**config.mk**
```make
export PLATFORM = ihp-sg13g2
export DESIGN_NAME = regfile_wb_arbiter_flat
export DESIGN_NICKNAME = d
export VERILOG_FILES = /design/src/rtl/regfile_wb_arbiter_pkg.sv /design/src/rtl/regfile_wb_arbiter_if.sv /design/src/rtl/regfile_wb_arbiter_rr_arbiter2.sv /design/src/rtl/regfile_wb_arbiter.sv /design/src/flat_wrapper.sv
export SDC_FILE = /design/constraint.sdc
export NUM_CORES = 1
export LEC_CHECK = 0
export BUFFER_PORTS_ARGS = -buffer_cell sg13g2_buf_2
export CAP_MARGIN = 20
export CORE_ASPECT_RATIO = 1.1
export CORE_MARGIN = 20
export CORE_UTILIZATION = 47
export CTS_CLUSTER_DIAMETER = 30
export DETAILED_ROUTE_END_ITERATION = 6
export GPL_TIMING_DRIVEN = 0
export PLACE_DENSITY_LB_ADDON = 0.2
export SYNTH_ARGS = -nofsm -noshare
export SYNTH_HDL_FRONTEND = slang
export SYNTH_SLANG_ARGS = --single-unit
```
**constraint.sdc**
```tcl
create_clock -name clk -period 1.38 [get_ports clk]
set_clock_uncertainty 0.2 [all_clocks]
set_input_delay 0.138 -clock clk [delete_from_list [all_inputs] [get_ports clk]]
set_output_delay 0.138 -clock clk [all_outputs]
set_load 0.005 [all_outputs]
```
**src/rtl/regfile_wb_arbiter_pkg.sv**
```systemverilog
// Shared definitions for the register-file write-back arbiter.
// Holds the default data and register-index widths, plus the grant
// encoding produced by the two-requester round-robin arbiter.
package regfile_wb_arbiter_pkg;

  localparam int DATA_WIDTH_DEF     = 32;
  localparam int ADDR_REG_WIDTH_DEF = 5;

  typedef enum logic [1:0] {
    GRANT_NONE = 2'd0,
    GRANT_ALU  = 2'd1,
    GRANT_LSU  = 2'd2
  } grant_e;

endpackage

```
**src/rtl/regfile_wb_arbiter_if.sv**
```systemverilog
// Bus bundle for the write-back arbiter.
//   alu_*   : ALU write-back request (valid/rd/data in, ready out)
//   lsu_*   : load-unit write-back request (valid/rd/data in, ready out)
//   issue_* : destination reservation of a newly issued instruction
//   rs1/rs2 : decode-stage source indices, hazard back out
//   rf_*    : register-file write port
// slave is the arbiter side, master the pipeline side.
interface regfile_wb_arbiter_if #(
  parameter int Data_Width   = regfile_wb_arbiter_pkg::DATA_WIDTH_DEF,
  parameter int AddrRegWidth = regfile_wb_arbiter_pkg::ADDR_REG_WIDTH_DEF
) ();

  logic                    alu_valid;
  logic [AddrRegWidth-1:0] alu_rd;
  logic [Data_Width-1:0]   alu_data;
  logic                    alu_ready;

  logic                    lsu_valid;
  logic [AddrRegWidth-1:0] lsu_rd;
  logic [Data_Width-1:0]   lsu_data;
  logic                    lsu_ready;

  logic                    issue_en;
  logic [AddrRegWidth-1:0] issue_rd;
  logic [AddrRegWidth-1:0] rs1;
  logic [AddrRegWidth-1:0] rs2;
  logic                    hazard;

  logic                    rf_en;
  logic [AddrRegWidth-1:0] rf_rd;
  logic [Data_Width-1:0]   rf_data;

  modport slave (
    input  alu_valid, alu_rd, alu_data,
    output alu_ready,
    input  lsu_valid, lsu_rd, lsu_data,
    output lsu_ready,
    input  issue_en, issue_rd, rs1, rs2,
    output hazard,
    output rf_en, rf_rd, rf_data
  );

  modport master (
    output alu_valid, alu_rd, alu_data,
    input  alu_ready,
    output lsu_valid, lsu_rd, lsu_data,
    input  lsu_ready,
    output issue_en, issue_rd, rs1, rs2,
    input  hazard,
    input  rf_en, rf_rd, rf_data
  );

endinterface

```
**src/rtl/regfile_wb_arbiter_rr_arbiter2.sv**
```systemverilog
// Two-requester round-robin arbiter (ALU vs LSU).
// Ports: clk, rst (async active-low), alu_valid, lsu_valid in;
// grant out (combinational). The pointer remembers the last granted
// requester and only moves when a grant is issued.
//
// last_q     | meaning
// GRANT_NONE | no grant since reset, LSU wins a tie
// GRANT_ALU  | ALU granted last, LSU wins a tie
// GRANT_LSU  | LSU granted last, ALU wins a tie
module rr_arbiter2
  import regfile_wb_arbiter_pkg::*;
(
  input  logic   clk,
  input  logic   rst,
  input  logic   alu_valid,
  input  logic   lsu_valid,
  output grant_e grant
);

  grant_e last_q;
  grant_e last_d;

  always_ff @(posedge clk or negedge rst) begin
    if (!rst) last_q <= GRANT_NONE;
    else      last_q <= last_d;
  end

  // ready equals grant, so every grant is a transfer; reset masks grants.
  always_comb begin
    grant  = GRANT_NONE;
    last_d = last_q;
    if (rst) begin
      if (alu_valid && lsu_valid)
        grant = (last_q == GRANT_LSU) ? GRANT_ALU : GRANT_LSU;
      else if (alu_valid)
        grant = GRANT_ALU;
      else if (lsu_valid)
        grant = GRANT_LSU;
    end
    if (grant != GRANT_NONE) last_d = grant;
  end

endmodule

```
**src/rtl/regfile_wb_arbiter.sv**
```systemverilog
// Register-file write-back arbiter with destination scoreboard.
// Ports: clk, rst (async active-low), bus (regfile_wb_arbiter_if.slave).
// One of ALU/LSU write-backs is accepted per cycle (round robin) and
// registered onto the rf_* write port. A busy bit per register is set
// on issue and cleared on accept; hazard flags pending sources.
module regfile_wb_arbiter
  import regfile_wb_arbiter_pkg::*;
#(
  parameter int Data_Width   = DATA_WIDTH_DEF,
  parameter int AddrRegWidth = ADDR_REG_WIDTH_DEF
) (
  input  logic                  clk,
  input  logic                  rst,
  regfile_wb_arbiter_if.slave   bus
);

  localparam int NumRegs = 2 ** AddrRegWidth;

  grant_e                  grant;
  logic                    xfer;
  logic [AddrRegWidth-1:0] xfer_rd;
  logic [Data_Width-1:0]   xfer_data;

  logic [NumRegs-1:0]      busy_q, busy_d;
  logic                    rf_en_q, rf_en_d;
  logic [AddrRegWidth-1:0] rf_rd_q, rf_rd_d;
  logic [Data_Width-1:0]   rf_data_q, rf_data_d;

  rr_arbiter2 u_rr_arbiter2 (
    .clk       (clk),
    .rst       (rst),
    .alu_valid (bus.alu_valid),
    .lsu_valid (bus.lsu_valid),
    .grant     (grant)
  );

  assign bus.alu_ready = (grant == GRANT_ALU);
  assign bus.lsu_ready = (grant == GRANT_LSU);

  always_comb begin
    xfer      = 1'b0;
    xfer_rd   = '0;
    xfer_data = '0;
    if (grant == GRANT_ALU) begin
      xfer      = 1'b1;
      xfer_rd   = bus.alu_rd;
      xfer_data = bus.alu_data;
    end else if (grant == GRANT_LSU) begin
      xfer      = 1'b1;
      xfer_rd   = bus.lsu_rd;
      xfer_data = bus.lsu_data;
    end
  end

  // Clear before set so a same-edge issue to the same index keeps it busy.
  always_comb begin
    busy_d = busy_q;
    if (xfer) busy_d[xfer_rd] = 1'b0;
    if (bus.issue_en && (bus.issue_rd != '0)) busy_d[bus.issue_rd] = 1'b1;
    busy_d[0] = 1'b0;
  end

  // Writes to x0 are accepted but dropped; rd/data hold while idle.
  always_comb begin
    rf_en_d   = 1'b0;
    rf_rd_d   = rf_rd_q;
    rf_data_d = rf_data_q;
    if (xfer && (xfer_rd != '0)) begin
      rf_en_d   = 1'b1;
      rf_rd_d   = xfer_rd;
      rf_data_d = xfer_data;
    end
  end

  always_ff @(posedge clk or negedge rst) begin
    if (!rst) begin
      busy_q    <= '0;
      rf_en_q   <= 1'b0;
      rf_rd_q   <= '0;
      rf_data_q <= '0;
    end else begin
      busy_q    <= busy_d;
      rf_en_q   <= rf_en_d;
      rf_rd_q   <= rf_rd_d;
      rf_data_q <= rf_data_d;
    end
  end

  assign bus.hazard = ((bus.rs1 != '0) && busy_q[bus.rs1]) ||
                      ((bus.rs2 != '0) && busy_q[bus.rs2]);

  assign bus.rf_en   = rf_en_q;
  assign bus.rf_rd   = rf_rd_q;
  assign bus.rf_data = rf_data_q;

endmodule

```
**src/flat_wrapper.sv**
```systemverilog
// flat-port wrapper written by rule: the top's interface ports become plain ports
module regfile_wb_arbiter_flat import regfile_wb_arbiter_pkg::*;
#(
  parameter int Data_Width   = DATA_WIDTH_DEF,
  parameter int AddrRegWidth = ADDR_REG_WIDTH_DEF
)
  (clk, rst, bus_alu_valid, bus_alu_rd, bus_alu_data, bus_alu_ready, bus_lsu_valid, bus_lsu_rd, bus_lsu_data, bus_lsu_ready, bus_issue_en, bus_issue_rd, bus_rs1, bus_rs2, bus_hazard, bus_rf_en, bus_rf_rd, bus_rf_data);
  regfile_wb_arbiter_if #(.Data_Width(Data_Width), .AddrRegWidth(AddrRegWidth)) bus_i ();
  input  logic clk;
  input  logic rst;
  input wire logic [$bits(bus_i.alu_valid)-1:0] bus_alu_valid;
  input wire logic [$bits(bus_i.alu_rd)-1:0] bus_alu_rd;
  input wire logic [$bits(bus_i.alu_data)-1:0] bus_alu_data;
  output wire logic [$bits(bus_i.alu_ready)-1:0] bus_alu_ready;
  input wire logic [$bits(bus_i.lsu_valid)-1:0] bus_lsu_valid;
  input wire logic [$bits(bus_i.lsu_rd)-1:0] bus_lsu_rd;
  input wire logic [$bits(bus_i.lsu_data)-1:0] bus_lsu_data;
  output wire logic [$bits(bus_i.lsu_ready)-1:0] bus_lsu_ready;
  input wire logic [$bits(bus_i.issue_en)-1:0] bus_issue_en;
  input wire logic [$bits(bus_i.issue_rd)-1:0] bus_issue_rd;
  input wire logic [$bits(bus_i.rs1)-1:0] bus_rs1;
  input wire logic [$bits(bus_i.rs2)-1:0] bus_rs2;
  output wire logic [$bits(bus_i.hazard)-1:0] bus_hazard;
  output wire logic [$bits(bus_i.rf_en)-1:0] bus_rf_en;
  output wire logic [$bits(bus_i.rf_rd)-1:0] bus_rf_rd;
  output wire logic [$bits(bus_i.rf_data)-1:0] bus_rf_data;
  assign bus_i.alu_valid = bus_alu_valid;
  assign bus_i.alu_rd = bus_alu_rd;
  assign bus_i.alu_data = bus_alu_data;
  assign bus_alu_ready = bus_i.alu_ready;
  assign bus_i.lsu_valid = bus_lsu_valid;
  assign bus_i.lsu_rd = bus_lsu_rd;
  assign bus_i.lsu_data = bus_lsu_data;
  assign bus_lsu_ready = bus_i.lsu_ready;
  assign bus_i.issue_en = bus_issue_en;
  assign bus_i.issue_rd = bus_issue_rd;
  assign bus_i.rs1 = bus_rs1;
  assign bus_i.rs2 = bus_rs2;
  assign bus_hazard = bus_i.hazard;
  assign bus_rf_en = bus_i.rf_en;
  assign bus_rf_rd = bus_i.rf_rd;
  assign bus_rf_data = bus_i.rf_data;
  regfile_wb_arbiter #(.Data_Width(Data_Width), .AddrRegWidth(AddrRegWidth)) u_core (.clk(clk), .rst(rst), .bus(bus_i));
endmodule
```
**ihp-sg13g2_excerpts/config.mk**
```make
# Some lines of ihp-sg13g2/config.mk
# A value set with ?= is a default, which the design's own settings replace.
export DONT_USE_CELLS += \
sg13g2_lgcp_1 \
sg13g2_sighold \
sg13g2_slgcp_1 \
sg13g2_dfrbp_2
export MIN_ROUTING_LAYER    ?= Metal2
export MAX_ROUTING_LAYER    ?= Metal5
```
**ihp-sg13g2_excerpts/tech.lef**
```lef
# Some lines of ihp-sg13g2/lef/sg13g2_tech.lef
LAYER Metal1
  TYPE ROUTING ;
  DIRECTION HORIZONTAL ;
  PITCH 0.42 ;
  WIDTH 0.16 ;
END Metal1
LAYER Metal2
  TYPE ROUTING ;
  DIRECTION VERTICAL ;
  PITCH 0.48 ;
  WIDTH 0.20 ;
END Metal2
LAYER Metal3
  TYPE ROUTING ;
  DIRECTION HORIZONTAL ;
  PITCH 0.42 ;
  WIDTH 0.20 ;
END Metal3
LAYER Metal4
  TYPE ROUTING ;
  DIRECTION VERTICAL ;
  PITCH 0.48 ;
  WIDTH 0.20 ;
END Metal4
LAYER Metal5
  TYPE ROUTING ;
  DIRECTION HORIZONTAL ;
  PITCH 0.42 ;
  WIDTH 0.20 ;
END Metal5
# Some lines of ihp-sg13g2/lef/sg13g2_stdcell.lef
SITE CoreSite
  CLASS CORE ;
  SIZE 0.48 BY 3.78 ;
END CoreSite
```
**ihp-sg13g2_excerpts/setRC.tcl**
```tcl
# Some lines of ihp-sg13g2/setRC.tcl
# Resistance in kohm and capacitance in pF, per um of wire. Final timing uses extracted values instead.
set_layer_rc -layer Metal2 -resistance 2.53519E-03 -capacitance 1.69121E-04
set_layer_rc -layer Metal3 -resistance 1.54329E-03 -capacitance 1.82832E-04
set_layer_rc -layer Metal4 -resistance 6.31424E-04 -capacitance 1.66454E-04
set_layer_rc -layer Metal5 -resistance 6.84051E-04 -capacitance 8.57431E-05
set_wire_rc -signal -resistance 2.07259E-03 -capacitance 1.73072E-04
set_wire_rc -clock -resistance 2.48603E-03 -capacitance 1.44812E-04
```
**ihp-sg13g2_excerpts/cells.lib**
```liberty
/* Excerpt of the cell library that the flow read, with its values unchanged. Cells: for some kinds
   of gate, the type with the most instances after synthesis of the first run. It also covers part
   of the worst setup path after synthesis of the first run. Some of that path's arcs have their
   delay table, in full. Where several tables fit an arc's edges, the slowest sets its delay; tables
   that set no delay on this path are left out. Everything else is left out. */
/* ihp-sg13g2/lib/sg13g2_stdcell_typ_1p20V_25C.lib */
library (sg13g2_stdcell_typ_1p20V_25C) {
  delay_model : table_lookup;
  capacitive_load_unit (1,pf);
  leakage_power_unit : "1pW";
  time_unit : "1ns";
  voltage_unit : "1V";
  nom_temperature : 25;
  nom_voltage : 1.2;
  operating_conditions (sg13g2_stdcell_typ_1p20V_25C) {
    process : 1;
    temperature : 25;
    voltage : 1.2;
  }
  lu_table_template (TIMING_DELAY_7x7ds1) {
    variable_1 : input_net_transition;
    variable_2 : total_output_net_capacitance;
  }
  cell (sg13g2_a21o_1) {
    area : 12.7008;
    pin (X) {
      direction : "output";
      function : "((A1*A2)+B1)";
      timing () {
        related_pin : "A2";
        timing_sense : positive_unate;
        timing_type : combinational;
        when : "!B1";
        cell_rise (TIMING_DELAY_7x7ds1) {
          index_1 ("0.0186, 0.0966, 0.174, 0.3294, 0.6408, 1.263, 2.5074");
          index_2 ("0.001, 0.0234, 0.039, 0.0648, 0.108, 0.18, 0.3");
          values ( \
            "0.0846909, 0.155278, 0.199183, 0.271057, 0.390935, 0.59023, 0.922085", \
            "0.117911, 0.188922, 0.232824, 0.304773, 0.424575, 0.62442, 0.95584", \
            "0.142171, 0.214277, 0.258252, 0.330322, 0.450171, 0.649512, 0.981379", \
            "0.17877, 0.252846, 0.296815, 0.3688, 0.488619, 0.687889, 1.01985", \
            "0.232075, 0.311295, 0.355585, 0.427341, 0.546953, 0.74658, 1.07855", \
            "0.304253, 0.394796, 0.439326, 0.510855, 0.629981, 0.829792, 1.16153", \
            "0.400099, 0.509819, 0.556676, 0.629451, 0.749362, 0.949057, 1.28164" \
          );
        }
      }
    }
    pin (A1) {
      direction : "input";
      capacitance : 0.00271758;
      rise_capacitance : 0.00270998;
      fall_capacitance : 0.00272519;
    }
    pin (A2) {
      direction : "input";
      capacitance : 0.00280734;
      rise_capacitance : 0.00285139;
      fall_capacitance : 0.00276328;
    }
    pin (B1) {
      direction : "input";
      capacitance : 0.00263163;
      rise_capacitance : 0.00269596;
      fall_capacitance : 0.00256731;
    }
  }
  cell (sg13g2_a22oi_1) {
    area : 10.8486;
    cell_leakage_power : 138.865;
    pin (Y) {
      direction : "output";
      function : "!((A1*A2)+(B1*B2))";
    }
    pin (A1) {
      direction : "input";
      capacitance : 0.00310361;
      rise_capacitance : 0.00308057;
      fall_capacitance : 0.00312665;
    }
    pin (A2) {
      direction : "input";
      capacitance : 0.00309569;
      rise_capacitance : 0.00314706;
      fall_capacitance : 0.00304433;
    }
    pin (B1) {
      direction : "input";
      capacitance : 0.00303787;
      rise_capacitance : 0.00317505;
      fall_capacitance : 0.0029007;
    }
    pin (B2) {
      direction : "input";
      capacitance : 0.00301539;
      rise_capacitance : 0.00307879;
      fall_capacitance : 0.002952;
    }
  }
  cell (sg13g2_dfrbpq_1) {
    area : 48.9888;
    cell_leakage_power : 510.516;
    pin (Q) {
      direction : "output";
      function : "IQ";
    }
    pin (CLK) {
      direction : "input";
      capacitance : 0.00276968;
      rise_capacitance : 0.00296935;
      fall_capacitance : 0.00253673;
    }
    pin (D) {
      direction : "input";
      capacitance : 0.00141962;
      rise_capacitance : 0.00140953;
      fall_capacitance : 0.00142972;
    }
    pin (RESET_B) {
      direction : "input";
      capacitance : 0.00508666;
      rise_capacitance : 0.00509659;
      fall_capacitance : 0.00507838;
    }
    ff (IQ,IQN) {
      clear : "RESET_B'";
      clocked_on : "CLK";
      next_state : "D";
    }
  }
  cell (sg13g2_nand2_1) {
    area : 7.2576;
    cell_leakage_power : 81.2456;
    pin (Y) {
      direction : "output";
      function : "!(A*B)";
    }
    pin (A) {
      direction : "input";
      capacitance : 0.00288593;
      rise_capacitance : 0.00292764;
      fall_capacitance : 0.00284422;
    }
    pin (B) {
      direction : "input";
      capacitance : 0.00297812;
      rise_capacitance : 0.00309603;
      fall_capacitance : 0.0028602;
    }
  }
  cell (sg13g2_nand3_1) {
    area : 9.072;
    pin (Y) {
      direction : "output";
      function : "!(A*B*C)";
      timing () {
        related_pin : "A";
        timing_sense : negative_unate;
        timing_type : combinational;
        cell_fall (TIMING_DELAY_7x7ds1) {
          index_1 ("0.0186, 0.0966, 0.174, 0.3294, 0.6408, 1.263, 2.5074");
          index_2 ("0.001, 0.0234, 0.039, 0.0648, 0.108, 0.18, 0.3");
          values ( \
            "0.0439296, 0.180243, 0.273306, 0.426913, 0.684112, 1.11264, 1.82685", \
            "0.0694206, 0.217081, 0.310674, 0.464647, 0.722055, 1.15111, 1.86538", \
            "0.0856332, 0.252329, 0.347774, 0.502035, 0.759518, 1.18809, 1.90242", \
            "0.108146, 0.311207, 0.416124, 0.575859, 0.834069, 1.2623, 1.97746", \
            "0.140848, 0.401689, 0.527262, 0.708536, 0.98259, 1.41476, 2.12781", \
            "0.187646, 0.531913, 0.692326, 0.915855, 1.23504, 1.70455, 2.43509", \
            "0.254861, 0.712685, 0.926169, 1.21319, 1.61689, 2.17871, 2.99382" \
          );
        }
      }
    }
    pin (A) {
      direction : "input";
      capacitance : 0.00287977;
      rise_capacitance : 0.00291574;
      fall_capacitance : 0.0028438;
    }
    pin (B) {
      direction : "input";
      capacitance : 0.00300949;
      rise_capacitance : 0.00311491;
      fall_capacitance : 0.00290407;
    }
    pin (C) {
      direction : "input";
      capacitance : 0.00297917;
      rise_capacitance : 0.00310025;
      fall_capacitance : 0.00285809;
    }
  }
  cell (sg13g2_nor2_1) {
    area : 7.2576;
    cell_leakage_power : 82.9235;
    pin (Y) {
      direction : "output";
      function : "!(A+B)";
      timing () {
        related_pin : "B";
        timing_sense : negative_unate;
        timing_type : combinational;
        cell_rise (TIMING_DELAY_7x7ds1) {
          index_1 ("0.0186, 0.0966, 0.174, 0.3294, 0.6408, 1.263, 2.5074");
          index_2 ("0.001, 0.0234, 0.039, 0.0648, 0.108, 0.18, 0.3");
          values ( \
            "0.0354437, 0.167884, 0.257977, 0.406183, 0.654438, 1.06774, 1.75696", \
            "0.0583183, 0.203188, 0.293381, 0.442158, 0.690831, 1.10461, 1.79402", \
            "0.0706742, 0.236449, 0.327929, 0.476635, 0.725244, 1.14, 1.82824", \
            "0.0875366, 0.294866, 0.395804, 0.54924, 0.798443, 1.21217, 1.90141", \
            "0.110238, 0.382659, 0.507416, 0.682432, 0.944948, 1.36212, 2.05097", \
            "0.139966, 0.503209, 0.664244, 0.885028, 1.19355, 1.64636, 2.34522", \
            "0.178398, 0.659607, 0.878351, 1.16965, 1.5666, 2.11326, 2.89652" \
          );
        }
      }
    }
    pin (A) {
      direction : "input";
      capacitance : 0.00304068;
      rise_capacitance : 0.00301218;
      fall_capacitance : 0.00306918;
    }
    pin (B) {
      direction : "input";
      capacitance : 0.00291906;
      rise_capacitance : 0.00299277;
      fall_capacitance : 0.00284534;
    }
  }
  cell (sg13g2_o21ai_1) {
    area : 9.072;
    cell_leakage_power : 126.64;
    pin (Y) {
      direction : "output";
      function : "!((A1+A2)*B1)";
    }
    pin (A1) {
      direction : "input";
      capacitance : 0.00337155;
      rise_capacitance : 0.00346418;
      fall_capacitance : 0.00327892;
    }
    pin (A2) {
      direction : "input";
      capacitance : 0.0033406;
      rise_capacitance : 0.00352754;
      fall_capacitance : 0.00315366;
    }
    pin (B1) {
      direction : "input";
      capacitance : 0.00320963;
      rise_capacitance : 0.00329962;
      fall_capacitance : 0.00311964;
    }
  }
}
```
The excerpt's cells in the synthesized netlist of the first run
- cells by type (library cell ; count ; area of all instances (um2)):
    o21ai_1 ; 75 ; 680.4
    dfrbpq_1 ; 71 ; 3478.2
    a22oi_1 ; 43 ; 466.5
    nor2_1 ; 37 ; 268.5
    nand2_1 ; 19 ; 137.9
    nand3_1 ; 10 ; 90.7
    a21o_1 ; 5 ; 63.5
    types not in the excerpt (18) ; 137 ; 1687.4
    total ; 397 ; 6873.1

Cell delays on the worst setup path before layout of the first run
No wires, ideal clock.
- path kind: reg2reg
- clock arrival at the launching flip-flop: 0.0000 ns
- arc by arc (library cell ; pins ; edges ; input transition (ns) ; fanout ; load (pF) ; arc delay (ns)):
    dfrbpq_1 ; CLK to Q ; rise to rise ; 0.0000 ; 3 ; 0.0074 ; 0.1661
    nand2b_1 ; A_N to Y ; rise to rise ; 0.0419 ; 1 ; 0.0028 ; 0.0675
    a21o_1 ; A2 to X ; rise to rise ; 0.0296 ; 1 ; 0.0023 ; 0.0934
    buf_1 ; A to X ; rise to rise ; 0.0258 ; 7 ; 0.0259 ; 0.1255
    inv_2 ; A to Y ; rise to fall ; 0.1138 ; 6 ; 0.0168 ; 0.0667
    a22oi_1 ; A2 to Y ; fall to rise ; 0.0475 ; 1 ; 0.0027 ; 0.0824
    buf_2 ; A to X ; rise to rise ; 0.0650 ; 8 ; 0.0242 ; 0.1141
    nand3_1 ; A to Y ; rise to fall ; 0.0612 ; 1 ; 0.0026 ; 0.0679
    buf_2 ; A to X ; fall to fall ; 0.0581 ; 7 ; 0.0248 ; 0.1118
    buf_4 ; A to X ; fall to fall ; 0.0510 ; 10 ; 0.0306 ; 0.0986
    nor2_1 ; B to Y ; fall to rise ; 0.0388 ; 1 ; 0.0030 ; 0.0532
    a21oi_1 ; B1 to Y ; rise to fall ; 0.0470 ; 1 ; 0.0014 ; 0.0314
- arrival: 1.0785 ns
- data required time: 1.0564 ns
- path slack: -0.0220 ns

==> results of run 1 <==
-- metal layers --
| metal | global-route usage (%) | wire (um) | up-vias |
|---|---|---|---|
| Metal5 | 0 | 38 | - |
| Metal2 | 30.7 | 11700 | 2203 |
| Metal3 | 16.7 | 9270 | 297 |
| Metal4 | 0.821 | 1790 | 2 |
| Metal1 | - | - | 2103 |
-- cell families (layout without fill, tap and decap cells) --
group,after synthesis,in the layout,share of synthesized area (%)
AO/OA/AOI/OAI,160,160,22.7
buffers and inverters,43,331,5.15
flip-flops,71,71,50.6
multiplexers,20,20,9.05
AND/OR/NAND/NOR,103,103,12.5
-- state kept, by name, indices dropped and copies added (netlist names) --
signal and flops:
u_core.u_rr_arbiter2.last_q 2, u_core.busy_q 31, u_core.bus.rf_data 32, u_core.bus.rf_en 1
u_core.bus.rf_rd 5
-- cell type report --
type,instances,area [sq um],area share [%]
flip-flops and latches,71,3490,32.5
repair buffers,264,3200,29.8
multi-input cells,283,3140,29.3
clock buffers,17,392,3.66
plain buffers,27,374,3.49
inverters,14,81.6,0.762
clock inverters,9,49.0,0.457
-- per-stage QoR --
stage                     total power, uW  hold slack, ns  utilization (%)  setup TNS [ns]
after detailed placement             4770          0.0925             59.6          -89.67
final                                6650         0.00389             77.2          -10.67
after floorplan                      4180          0.0350                -          -0.185
after global placement               4690          0.0896             58.0          -76.44
after global routing                 6870        0.000168             77.2          -15.74
after CTS                            6500         0.00433             76.6           -5.91
-- worst register-to-register path: cells and delay by family (launching register included) --
family	cells	stage delay [ns]
and+or+nand+nor	4	0.38
DFF	1	0.20
buffers and inverters	7	0.63
AOI/OAI and AO/OA	2	0.13
-- layout by cell type, fill, tap and decap left out --
cell type      netlist  routed
buf_16               0       3
nand3_1             10      10
or2_1                5       5
nand2_1             19      13
a221oi_1             2       2
dfrbpq_2             0       4
buf_4                8      25
o21ai_1             75      75
nand2_2              0       6
nor3_2               0       1
inv_1               13      22
a21o_1               5       4
a21oi_2              0       5
dfrbpq_1            71      67
nand2b_1             6       6
and2_2               0       1
nor2_2               0       9
a21oi_1             35      30
dlygate4sd3_1        0      86
inv_4                0       1
nor2b_1             10      10
and3_1               1       1
a21o_2               0       1
nand3b_1             3       3
a22oi_1             43      43
buf_2                4     134
nor2_1              37      28
mux2_1               7       7
mux4_1              13      13
and2_1               5       4
buf_1               17      35
buf_8                0      25
nand4_1              5       5
or4_1                1       1
-- final timing paths --
kind	from	to	slack (ns)	depth (start not counted)
max in group asynchronous	rst	u_core.u_rr_arbiter2.last_q[1]	0.51	3
setup reg to reg	u_core.u_rr_arbiter2.last_q[1]	u_core.bus.rf_data[14]	-0.28	13
hold / removal	rst	u_core.busy_q[13]	0.004	3
setup / recovery	u_core.busy_q[10]	bus_hazard	-0.31	7
min in group clk	bus_lsu_rd[3]	u_core.busy_q[12]	0.04	6
hold reg to reg	u_core.bus.rf_data[31]	u_core.bus.rf_data[31]	0.11	2
-- power breakdown --
part | switching [uW] | internal [uW] | total [uW]
Sequential | 241 | 3420 | 3660
Combinational | 695 | 809 | 1500
Clock | 596 | 893 | 1490
-- what timing repair did --
| action | in CTS | in global routing |
|---|---|---|
| setup buffers | 16 | 3 |
| gates resized for setup | 75 | 13 |
| hold endpoints to repair | 79 | 0 |
| hold buffers | 86 | 0 |
| setup endpoints to repair | 73 | 72 |
| pin swaps | 13 | 9 |
==> key figures, run 1 <==
Critical path
  – Worst-path fanout max: 2
  – CP Capture Type: primary output
  – CP arrival: 1.35 ns
  – CP required: 1.04 ns
  – Max stage delay on crit path: 0.22 ns
  – Crit-path slowest cell: or4_1
  – Most common cell on crit path: a221oi_1
  – Critical path type: register to primary output
  – CP Buf/Inv Count: 1
  – CP top delay family: compound AO/OA/AOI/OAI gates
  – Worst-path cell chain: mux2_1, a221oi_1, a21oi_2, nor3_2, a221oi_1, or4_1, buf_2
  – CP Launch Type: register

Place
  – Area after DPL: 0.00827 sq mm
  – PortBufs: 129
  – Placed cells: 556
  – Setup WS pre-CTS: -1.44 ns
  – Routability cong.: 0.598
  – Final HPWL DP: 14200 um

Floorplan
  – Initial Util: 49.5%
  – Die H: 167 um
  – Core ar.: 0.0139 sq mm
  – Io pins: 135
  – # Taps: 0
  – Die X: 155 um
  – FP Rows: 32
  – Die ar.: 0.0259 sq mm

Cells and area
  – Design area: 0.0107 sq mm
  – Post-layout nets: 772
  – Share of layout cells above drive strength 1: 31.4%
  – Antenna fix cells: 0
  – # fillers: 504
  – Non-filler cells in the finished layout: 685
  – Area Overhead vs Synth: 55.8%

STA
  – Worst slew pin tran: 0.312 ns
  – Pins over their fanout limit: 1
  – Worst setup slack after layout: -0.313 ns
  – Final Cycle Share: 123%
  – Tmin final: 1.69 ns
  – Final setup viols: 72
  – Slew margin rel.: 87.6%
  – RSZ-0062 raised after global routing: yes
  – Fmax: 591 MHz
  – Pins over their slew limit: 0
  – Endpoints failing hold: 0

Clock network
  – Clock sink count: 71
  – TritonCTS Buffers: 17
  – H-tree Lvls: 4
  – Root buffer cell: buf_4
  – CTS tree: built
  – Skew-Pair Late Insertion Delay: 0.33 ns
  – Clock transition at path regs: 0.03 ns
  – CTS Buffer Depth: 2

Synth
  – Avg Cell Area, Syn: 17.3 sq um
  – Seq/Total Area, Yosys: 50.6%
  – Warnings from Yosys: 1
  – Main synth FF type: dfrbpq_1
  – Synth area leader: dfrbpq_1
  – Synth Cell Area: 0.00687 sq mm
  – Netlist cell types: 25
  – Syn Inst Count: 397
  – Synth top cells by count: o21ai_1 (75), dfrbpq_1 (71), a22oi_1 (43), nor2_1 (37), a21oi_1 (35)
  – Synth area leaders: dfrbpq_1 (51%), o21ai_1 (9.9%), mux4_1 (7.2%)
  – Synth Register Bits: 71
  – Synth top area share: 50.6%
  – Most frequent cell after synthesis: o21ai_1
  – Post-Syn Nets: 491

Run status
  – Status: finished with violations
  – Failing checks: max-fanout violations, negative setup slack

Drt
  – Wirelength, routed: 22800 um
  – 1st-iter DRT viols: 388
  – DR vias/cell: 6.72
  – Vias: 4605
  – Antenna Nets Post-Route: 0
  – DR pass1 iterations: 5
  – Remaining DRCs: 0
  – Average wire per standard cell: 33.2 um

Global route
  – Largest net degree at the start of global routing: 17
  – Vias in the first global route: 4480
  – First-pass GRT wire length: 33200 um
  – Total grt overflow: 0
  – GRT Resource Usage Total: 11.7%
  – Antenna violations before repair: 0

Power
  – Worst vdd ir: 8580 uV
  – Leakage power: 0.319 uW
  – Cell area power density: 621 mW/mm^2

Worst hold path
  – HP Class: input port to async pin

Run
  – Max-cap violations: 0
(Power assumes the default switching activity.)
==> inputs of run 2 (changes only) <==
--- a/config.mk
+++ b/config.mk
@@ -14,6 +14,7 @@
 export DETAILED_ROUTE_END_ITERATION = 6
 export GPL_TIMING_DRIVEN = 0
 export PLACE_DENSITY_LB_ADDON = 0.2
+export SETUP_SLACK_MARGIN = 0.4
 export SYNTH_ARGS = -nofsm -noshare
 export SYNTH_HDL_FRONTEND = slang
 export SYNTH_SLANG_ARGS = --single-unit
==> run 2 against run 1 <==
Net effect: the flow finishes with violations (negative hold slack, max-fanout violations, negative setup slack); final cell count grew 9.5%; non-clock buffer count up 65; worst hold slack got worse by 0.013 ns; highest routed layer unchanged.
==> key figures, run 2 (synthesis gave the netlist of run 1 again) <==
Run status
  – Status: finished with violations
  – Failing checks: negative hold slack, max-fanout violations, negative setup slack

Drt
  – Wirelength, routed: 37200 um (+64%)
  – 1st-iter DRT viols: 1014 (+160%)
  – DR pass1 iterations: 7 (+2)
  – DR vias/cell: 8.08 (+20%)
  – Remaining DRCs: 0 (unchanged)
  – Antenna Nets Post-Route: 0 (unchanged)
  – Vias: 6059 (+32%)
  – Average wire per standard cell: 49.7 um (+49%)

Place
  – PortBufs: 129 (unchanged)
  – Final HPWL DP: 14500 um (+1.8%)
  – Setup WS pre-CTS: -1.01 ns (+0.433 ns)
  – Routability cong.: 0.594 (-0.72%)

Floorplan
  – FP Rows: 32 (unchanged)
  – Io pins: 135 (unchanged)
  – Initial Util: 49.5% (unchanged)
  – Die X: 155 um (unchanged)
  – Die H: 167 um (unchanged)
  – Die ar.: 0.0259 sq mm (unchanged)
  – # Taps: 0 (unchanged)
  – Core ar.: 0.0139 sq mm (unchanged)

Power
  – Worst vdd ir: 10300 uV (+20%)
  – Cell area power density: 636 mW/mm^2 (+2.5%)
  – Total power: 8050 uW (+21%)
  – Leakage power: 0.273 uW (-14%)

Global route
  – Total grt overflow: 0 (unchanged)
  – First-pass GRT wire length: 40100 um (+21%)
  – Largest net degree at the start of global routing: 17 (unchanged)
  – Antenna violations before repair: 0 (unchanged)
  – GRT Resource Usage Total: 14.3% (+2.6 points)
  – Vias in the first global route: 4959 (+11%)

STA
  – Final Cycle Share: 143% (+20 points)
  – Hold slack: -0.00884 ns (-0.0127 ns)
  – Worst setup slack after layout: -0.593 ns (-0.280 ns)
  – Fmax: 507 MHz (-14%)
  – Setup TNS Final: -28.05 ns (-17.39 ns)
  – Worst slew pin tran: 0.337 ns (+0.0254 ns)
  – Pins over their fanout limit: 1 (unchanged)
  – Final setup viols: 72 (unchanged)
  – Slew margin rel.: 86.6% (-1.0 points)
  – Endpoints failing hold: 1 (+1)
  – Pins over their slew limit: 0 (unchanged)
  – RSZ-0062 raised after global routing: yes
  – Tmin final: 1.97 ns (+0.280 ns)

Critical path
  – R2r endpoint: u_core.busy_q[12]
  – CP Capture Type: register
  – CP required: 1.37 ns (+0.33 ns)
  – CP Buf/Inv Count: 7 (+6)
  – CP top delay family: buffers and inverters
  – Crit-path slowest cell: dfrbpq_2
  – R2R cell count: 13 (unchanged)
  – Worst R2R Start: u_core.u_rr_arbiter2.last_q[0]
  – Worst-path fanout max: 6 (+4)
  – Most common cell on crit path: buf_8
  – Worst-path cell chain: nand3b_1, and2_1, buf_8, buf_16, a22oi_1, buf_2, buf_2, buf_8, buf_8, buf_1, nand4_1, nand2_1, o21ai_1
  – Critical path type: register to register
  – CP arrival: 1.97 ns (+0.62 ns)
  – CP Launch Type: register
  – R2R setup slack: -0.59 ns (-0.31 ns)
  – Max stage delay on crit path: 0.20 ns (-0.02 ns)

Worst hold path
  – Worst Hold Path Cells: 4
  – HP Start: bus_alu_rd[0]
  – HP Class: input port to register
  – Hold Path Sink: u_core.bus.rf_rd[0]

Cells and area
  – Share of layout cells above drive strength 1: 43.9% (+12 points)
  – Finished Core Util: 91.2% (+14 points)
  – Area Overhead vs Synth: 84.1%
  – # fillers: 251 (-50%)
  – Antenna fix cells: 0 (unchanged)
  – Most frequent cells in the layout: buf_2 (124), dlygate4sd3_1 (82), buf_1 (78)
  – Post-layout nets: 837 (+8.4%)
  – Largest register FFs: 32 (unchanged)
  – Most common cell after layout, fill and taps aside: buf_2

Clock network
  – H-tree Lvls: 4 (unchanged)
  – Clock transition at path regs: 0.04 ns (about the same)
  – CTS Buffer Depth: 2 (unchanged)
  – Hold_buf cts: 82 (-4.7%)
  – Root buffer cell: buf_4
  – CTS tree: built
  – Clock sink count: 71 (unchanged)
  – TritonCTS Buffers: 17 (unchanged)
  – Skew-Pair Late Insertion Delay: 0.34 ns (about the same)

Run
  – Max-cap violations: 0 (unchanged)
-- run 2: changes by cell type in the layout (fill, tap and decap cells not counted), sizes merged --
cell / previous run / this run
buf: 222 / 291
dlygate4sd3: 86 / 82
-- run 2: report_power, final --
part           switching, uW  internal (uW)
combinational           1140           1440
sequential               336           3480
clock                    757            896
-- run 2: worst min-delay path, cell delays in order --
cell	delay [ns]
buf_2	0.08
and2_2	0.12
a21oi_1	0.05
o21ai_1	0.09
-- run 2: stage by stage --
step / instances / area, sq um / hold slack (ns)
after floorplan: 397 / 7050 / 0.0350
after global placement: 526 / 8220 / 0.0895
after detailed placement: 556 / 8440 / 0.0914
after CTS: 698 / 11600 / -0.111
after global routing: 750 / 12700 / -0.0544
final: 750 / 12700 / -0.00884
-- run 2: metal layers --
layer	part of all wire (%)	routed length, um	GRT usage [%]	vias up
Metal3	39	14400	19.8	894
Metal4	21	7900	2.72	77
Metal2	39	14500	36.9	2862
Metal1	-	-	-	2226
Metal5	1.1	399	0	-
-- run 2: final cells by class --
class	count	area (sq um)	share of cell area (%)
Inverter	14	88.9	0.703
Clock buffer	17	392	3.10
Clock inverter	9	49.0	0.387
Sequential cell	71	3560	28.2
Buffer	29	722	5.71
Timing Repair Buffer	327	4500	35.5
Multi-Input combinational cell	283	3340	26.4
-- run 2: worst max-delay path by stage --
stage / slack, ns / start / cells past startpoint / endpoint
after CTS: -0.34 / u_core.busy_q[19] / 6 / bus_hazard
after floorplan: 0.001 / u_core.u_rr_arbiter2.last_q[0] / 10 / u_core.bus.rf_data[10]
final: -0.59 / u_core.u_rr_arbiter2.last_q[0] / 13 / u_core.busy_q[12]
after global routing: -0.61 / u_core.u_rr_arbiter2.last_q[0] / 13 / u_core.busy_q[12]
after detailed placement: -1.01 / rst / 14 / u_core.bus.rf_data[8]
after global placement: -0.96 / rst / 8 / u_core.busy_q[29]
-- run 2: what timing repair did --
item	CTS	global route
endpoints found under the hold margin	79	1
pin swaps	28	21
setup endpoints to repair	73	119
resized for setup	162	86
setup buffers	34	51
==> inputs of run 3 (changes only) <==
--- a/config.mk
+++ b/config.mk
@@ -8,13 +8,13 @@
 export BUFFER_PORTS_ARGS = -buffer_cell sg13g2_buf_2
 export CAP_MARGIN = 20
 export CORE_ASPECT_RATIO = 1.1
-export CORE_MARGIN = 20
-export CORE_UTILIZATION = 47
+export CORE_UTILIZATION = 40
 export CTS_CLUSTER_DIAMETER = 30
 export DETAILED_ROUTE_END_ITERATION = 6
 export GPL_TIMING_DRIVEN = 0
 export PLACE_DENSITY_LB_ADDON = 0.2
 export SETUP_SLACK_MARGIN = 0.4
+export SKIP_LAST_GASP = 1
 export SYNTH_ARGS = -nofsm -noshare
 export SYNTH_HDL_FRONTEND = slang
 export SYNTH_SLANG_ARGS = --single-unit
==> run 3 against run 2 <==
Net effect: clock-buffer cell count unchanged; cell area down 3.4%; flip-flop and latch count unchanged; the run still ends with negative hold slack, max-fanout violations, negative setup slack unresolved; wire length down 32%; highest routed layer is now Metal4.
==> key figures, run 3 (synthesis gave the netlist of run 1 again) <==
Run status
  – Status: finished with violations
  – Failing checks: negative hold slack, max-fanout violations, negative setup slack

Critical path
  – CP Capture Type: register
  – Critical path type: register to register
  – CP top delay family: buffers and inverters
  – Max stage delay on crit path: 0.18 ns (-0.02 ns)
  – CP Launch Type: register
  – CP Buf/Inv Count: 7 (unchanged)
  – Crit-path slowest cell: dfrbpq_2
  – Most common cell on crit path: buf_16
  – Worst-path fanout max: 8 (+2)
  – Worst-path cell chain: nand3b_1, and2_1, buf_8, buf_16, a22oi_1, buf_2, nand3_1, buf_8, buf_16, buf_16, buf_16, a21oi_2
  – CP arrival: 1.72 ns (-0.25 ns)
  – CP required: 1.39 ns (+0.02 ns)

STA
  – Tmin final: 1.71 ns (-0.268 ns)
  – Worst setup slack after layout: -0.326 ns (+0.268 ns)
  – RSZ-0062 raised after global routing: yes
  – Worst slew pin tran: 0.313 ns (-0.0239 ns)
  – Hold slack: -0.0663 ns (-0.0575 ns)
  – Final setup viols: 72 (unchanged)
  – Endpoints failing hold: 11 (+10)
  – Fmax: 586 MHz (+16%)
  – Pins over their fanout limit: 1 (unchanged)
  – Pins over their slew limit: 0 (unchanged)
  – Final Cycle Share: 124% (-19 points)
  – Slew margin rel.: 87.5% (+0.95 points)

Drt
  – Vias: 4816 (-21%)
  – Remaining DRCs: 0 (unchanged)
  – Wirelength, routed: 25300 um (-32%)
  – DR vias/cell: 6.67 (-17%)
  – Metal4 wire len: 2430 um (-69%)
  – 1st-iter DRT viols: 498 (-51%)
  – DR pass1 iterations: 4 (-3)
  – Antenna Nets Post-Route: 0 (unchanged)
  – DRT Metal2 WL: 13300 um (-8.7%)
  – Metal3 wire len: 9590 um (-34%)
  – Max Used Layer: Metal4
  – Average wire per standard cell: 35.0 um (-30%)

Clock network
  – Hold_buf cts: 77 (-6.1%)
  – CTS tree: built
  – H-tree Lvls: 4 (unchanged)
  – Clock transition at path regs: 0.03 ns (about the same)
  – Skew-Pair Late Insertion Delay: 0.34 ns (about the same)
  – Clock sink count: 71 (unchanged)
  – TritonCTS Buffers: 17 (unchanged)
  – Root buffer cell: buf_4
  – CTS Buffer Depth: 2 (unchanged)

Floorplan
  – Die H: 172 um (+3.4%)
  – Die X: 160 um (+3.0%)
  – Die ar.: 0.0276 sq mm (+6.5%)
  – Io pins: 135 (unchanged)
  – Initial Util: 40.6% (-8.9 points)
  – Core ar.: 0.0169 sq mm (+22%)
  – # Taps: 0 (unchanged)
  – FP Rows: 36 (+13%)

Worst hold path
  – HP Class: input port to register

Place
  – Placed cells: 555 (-0.18%)
  – Setup WS pre-CTS: -1.18 ns (-0.172 ns)
  – Routability cong.: 0.594 (about the same)
  – Final HPWL DP: 14100 um (-2.5%)
  – PortBufs: 129 (unchanged)

Power
  – Leakage power: 0.454 uW (+66%)
  – Worst vdd ir: 7950 uV (-23%)
  – Cell area power density: 602 mW/mm^2 (-5.4%)

Global route
  – Antenna violations before repair: 0 (unchanged)
  – GRT Resource Usage Total: 10.9% (-3.3 points)
  – Total grt overflow: 0 (unchanged)
  – First-pass GRT wire length: 33000 um (-18%)
  – Vias in the first global route: 4399 (-11%)
  – Largest net degree at the start of global routing: 17 (unchanged)

Cells and area
  – Finished Core Util: 72.2% (-19 points)
  – Antenna fix cells: 0 (unchanged)
  – Non-filler cells in the finished layout: 722 (-3.7%)
  – Share of layout cells above drive strength 1: 41.7% (-2.2 points)
  – Post-layout nets: 809 (-3.3%)
  – Most common cell after layout, fill and taps aside: buf_2
  – Area Overhead vs Synth: 77.7%
  – Most frequent cells in the layout: buf_2 (130), dlygate4sd3_1 (77), o21ai_1 (75)
  – Largest register FFs: 32 (unchanged)

Run
  – Max-cap violations: 0 (unchanged)
run 3: cell types whose count changed in the layout (fill, tap and decap cells not counted), sizes merged:
cell	before	now
buf	291	268
dlygate4sd3	82	77
run 3: power breakdown:
part | total, uW | internal, uW | switching [uW]
clock network | 1490 | 893 | 598
registers | 3730 | 3470 | 256
logic | 2140 | 1290 | 847
total | 7350 | 5650 | 1700
run 3: layer usage:
| layer | global-route usage, % | vias to the layer above |
|---|---|---|
| Metal5 | 0 | - |
| Metal4 | 0.563 | 0 |
| Metal3 | 14.9 | 293 |
| Metal2 | 30.7 | 2343 |
| Metal1 | - | 2180 |
run 3: worst paths after layout:
check                                               start                        endpoint  slack, ns  cells past startpoint
min in group asynchronous                             rst  u_core.u_rr_arbiter2.last_q[1]       0.02                      3
max                        u_core.u_rr_arbiter2.last_q[0]           u_core.bus.rf_data[8]      -0.33                     12
min reg2reg                              u_core.busy_q[3]                u_core.busy_q[3]       0.11                      2
max reg2reg                u_core.u_rr_arbiter2.last_q[0]           u_core.bus.rf_data[8]      -0.33                     12
max in group asynchronous                             rst                u_core.busy_q[6]       0.53                      4
min                                         bus_lsu_valid  u_core.u_rr_arbiter2.last_q[0]      -0.07                      4
run 3: stage by stage:
stage / area (sq um) / TNS [ns] / power (uW)
3_5_place_dp: 8430 / -71.69 / 4810
6_report: 12200 / -18.48 / 7350
3_3_place_gp: 8220 / -66.13 / 4750
4_1_cts: 11400 / -15.35 / 6860
5_1_grt: 12200 / -23.68 / 7620
2_1_floorplan: 7050 / 0 / 4230
run 3: layout make-up:
cell class                      instances  area, sq um
Clock inverter                          9         49.0
Timing Repair Buffer                  299         4130
Inverter                               14         88.9
Buffer                                 29          746
Fill cell                             643         4700
Multi-Input combinational cell        283         3270
Sequential cell                        71         3550
Clock buffer                           17          392
run 3: timing repair:
action | 4_1_cts | 5_1_grt
setup buffers | 31 | 31
hold endpoints to repair | 73 | 10
setup endpoints to repair | 74 | 111
pin swaps | 33 | 21
gates resized for setup | 135 | 71
run 3: tightest hold or removal path, stage by stage:
cell     delay [ns]
buf_2          0.06
and2_1         0.08
buf_2          0.10
o21ai_1        0.06
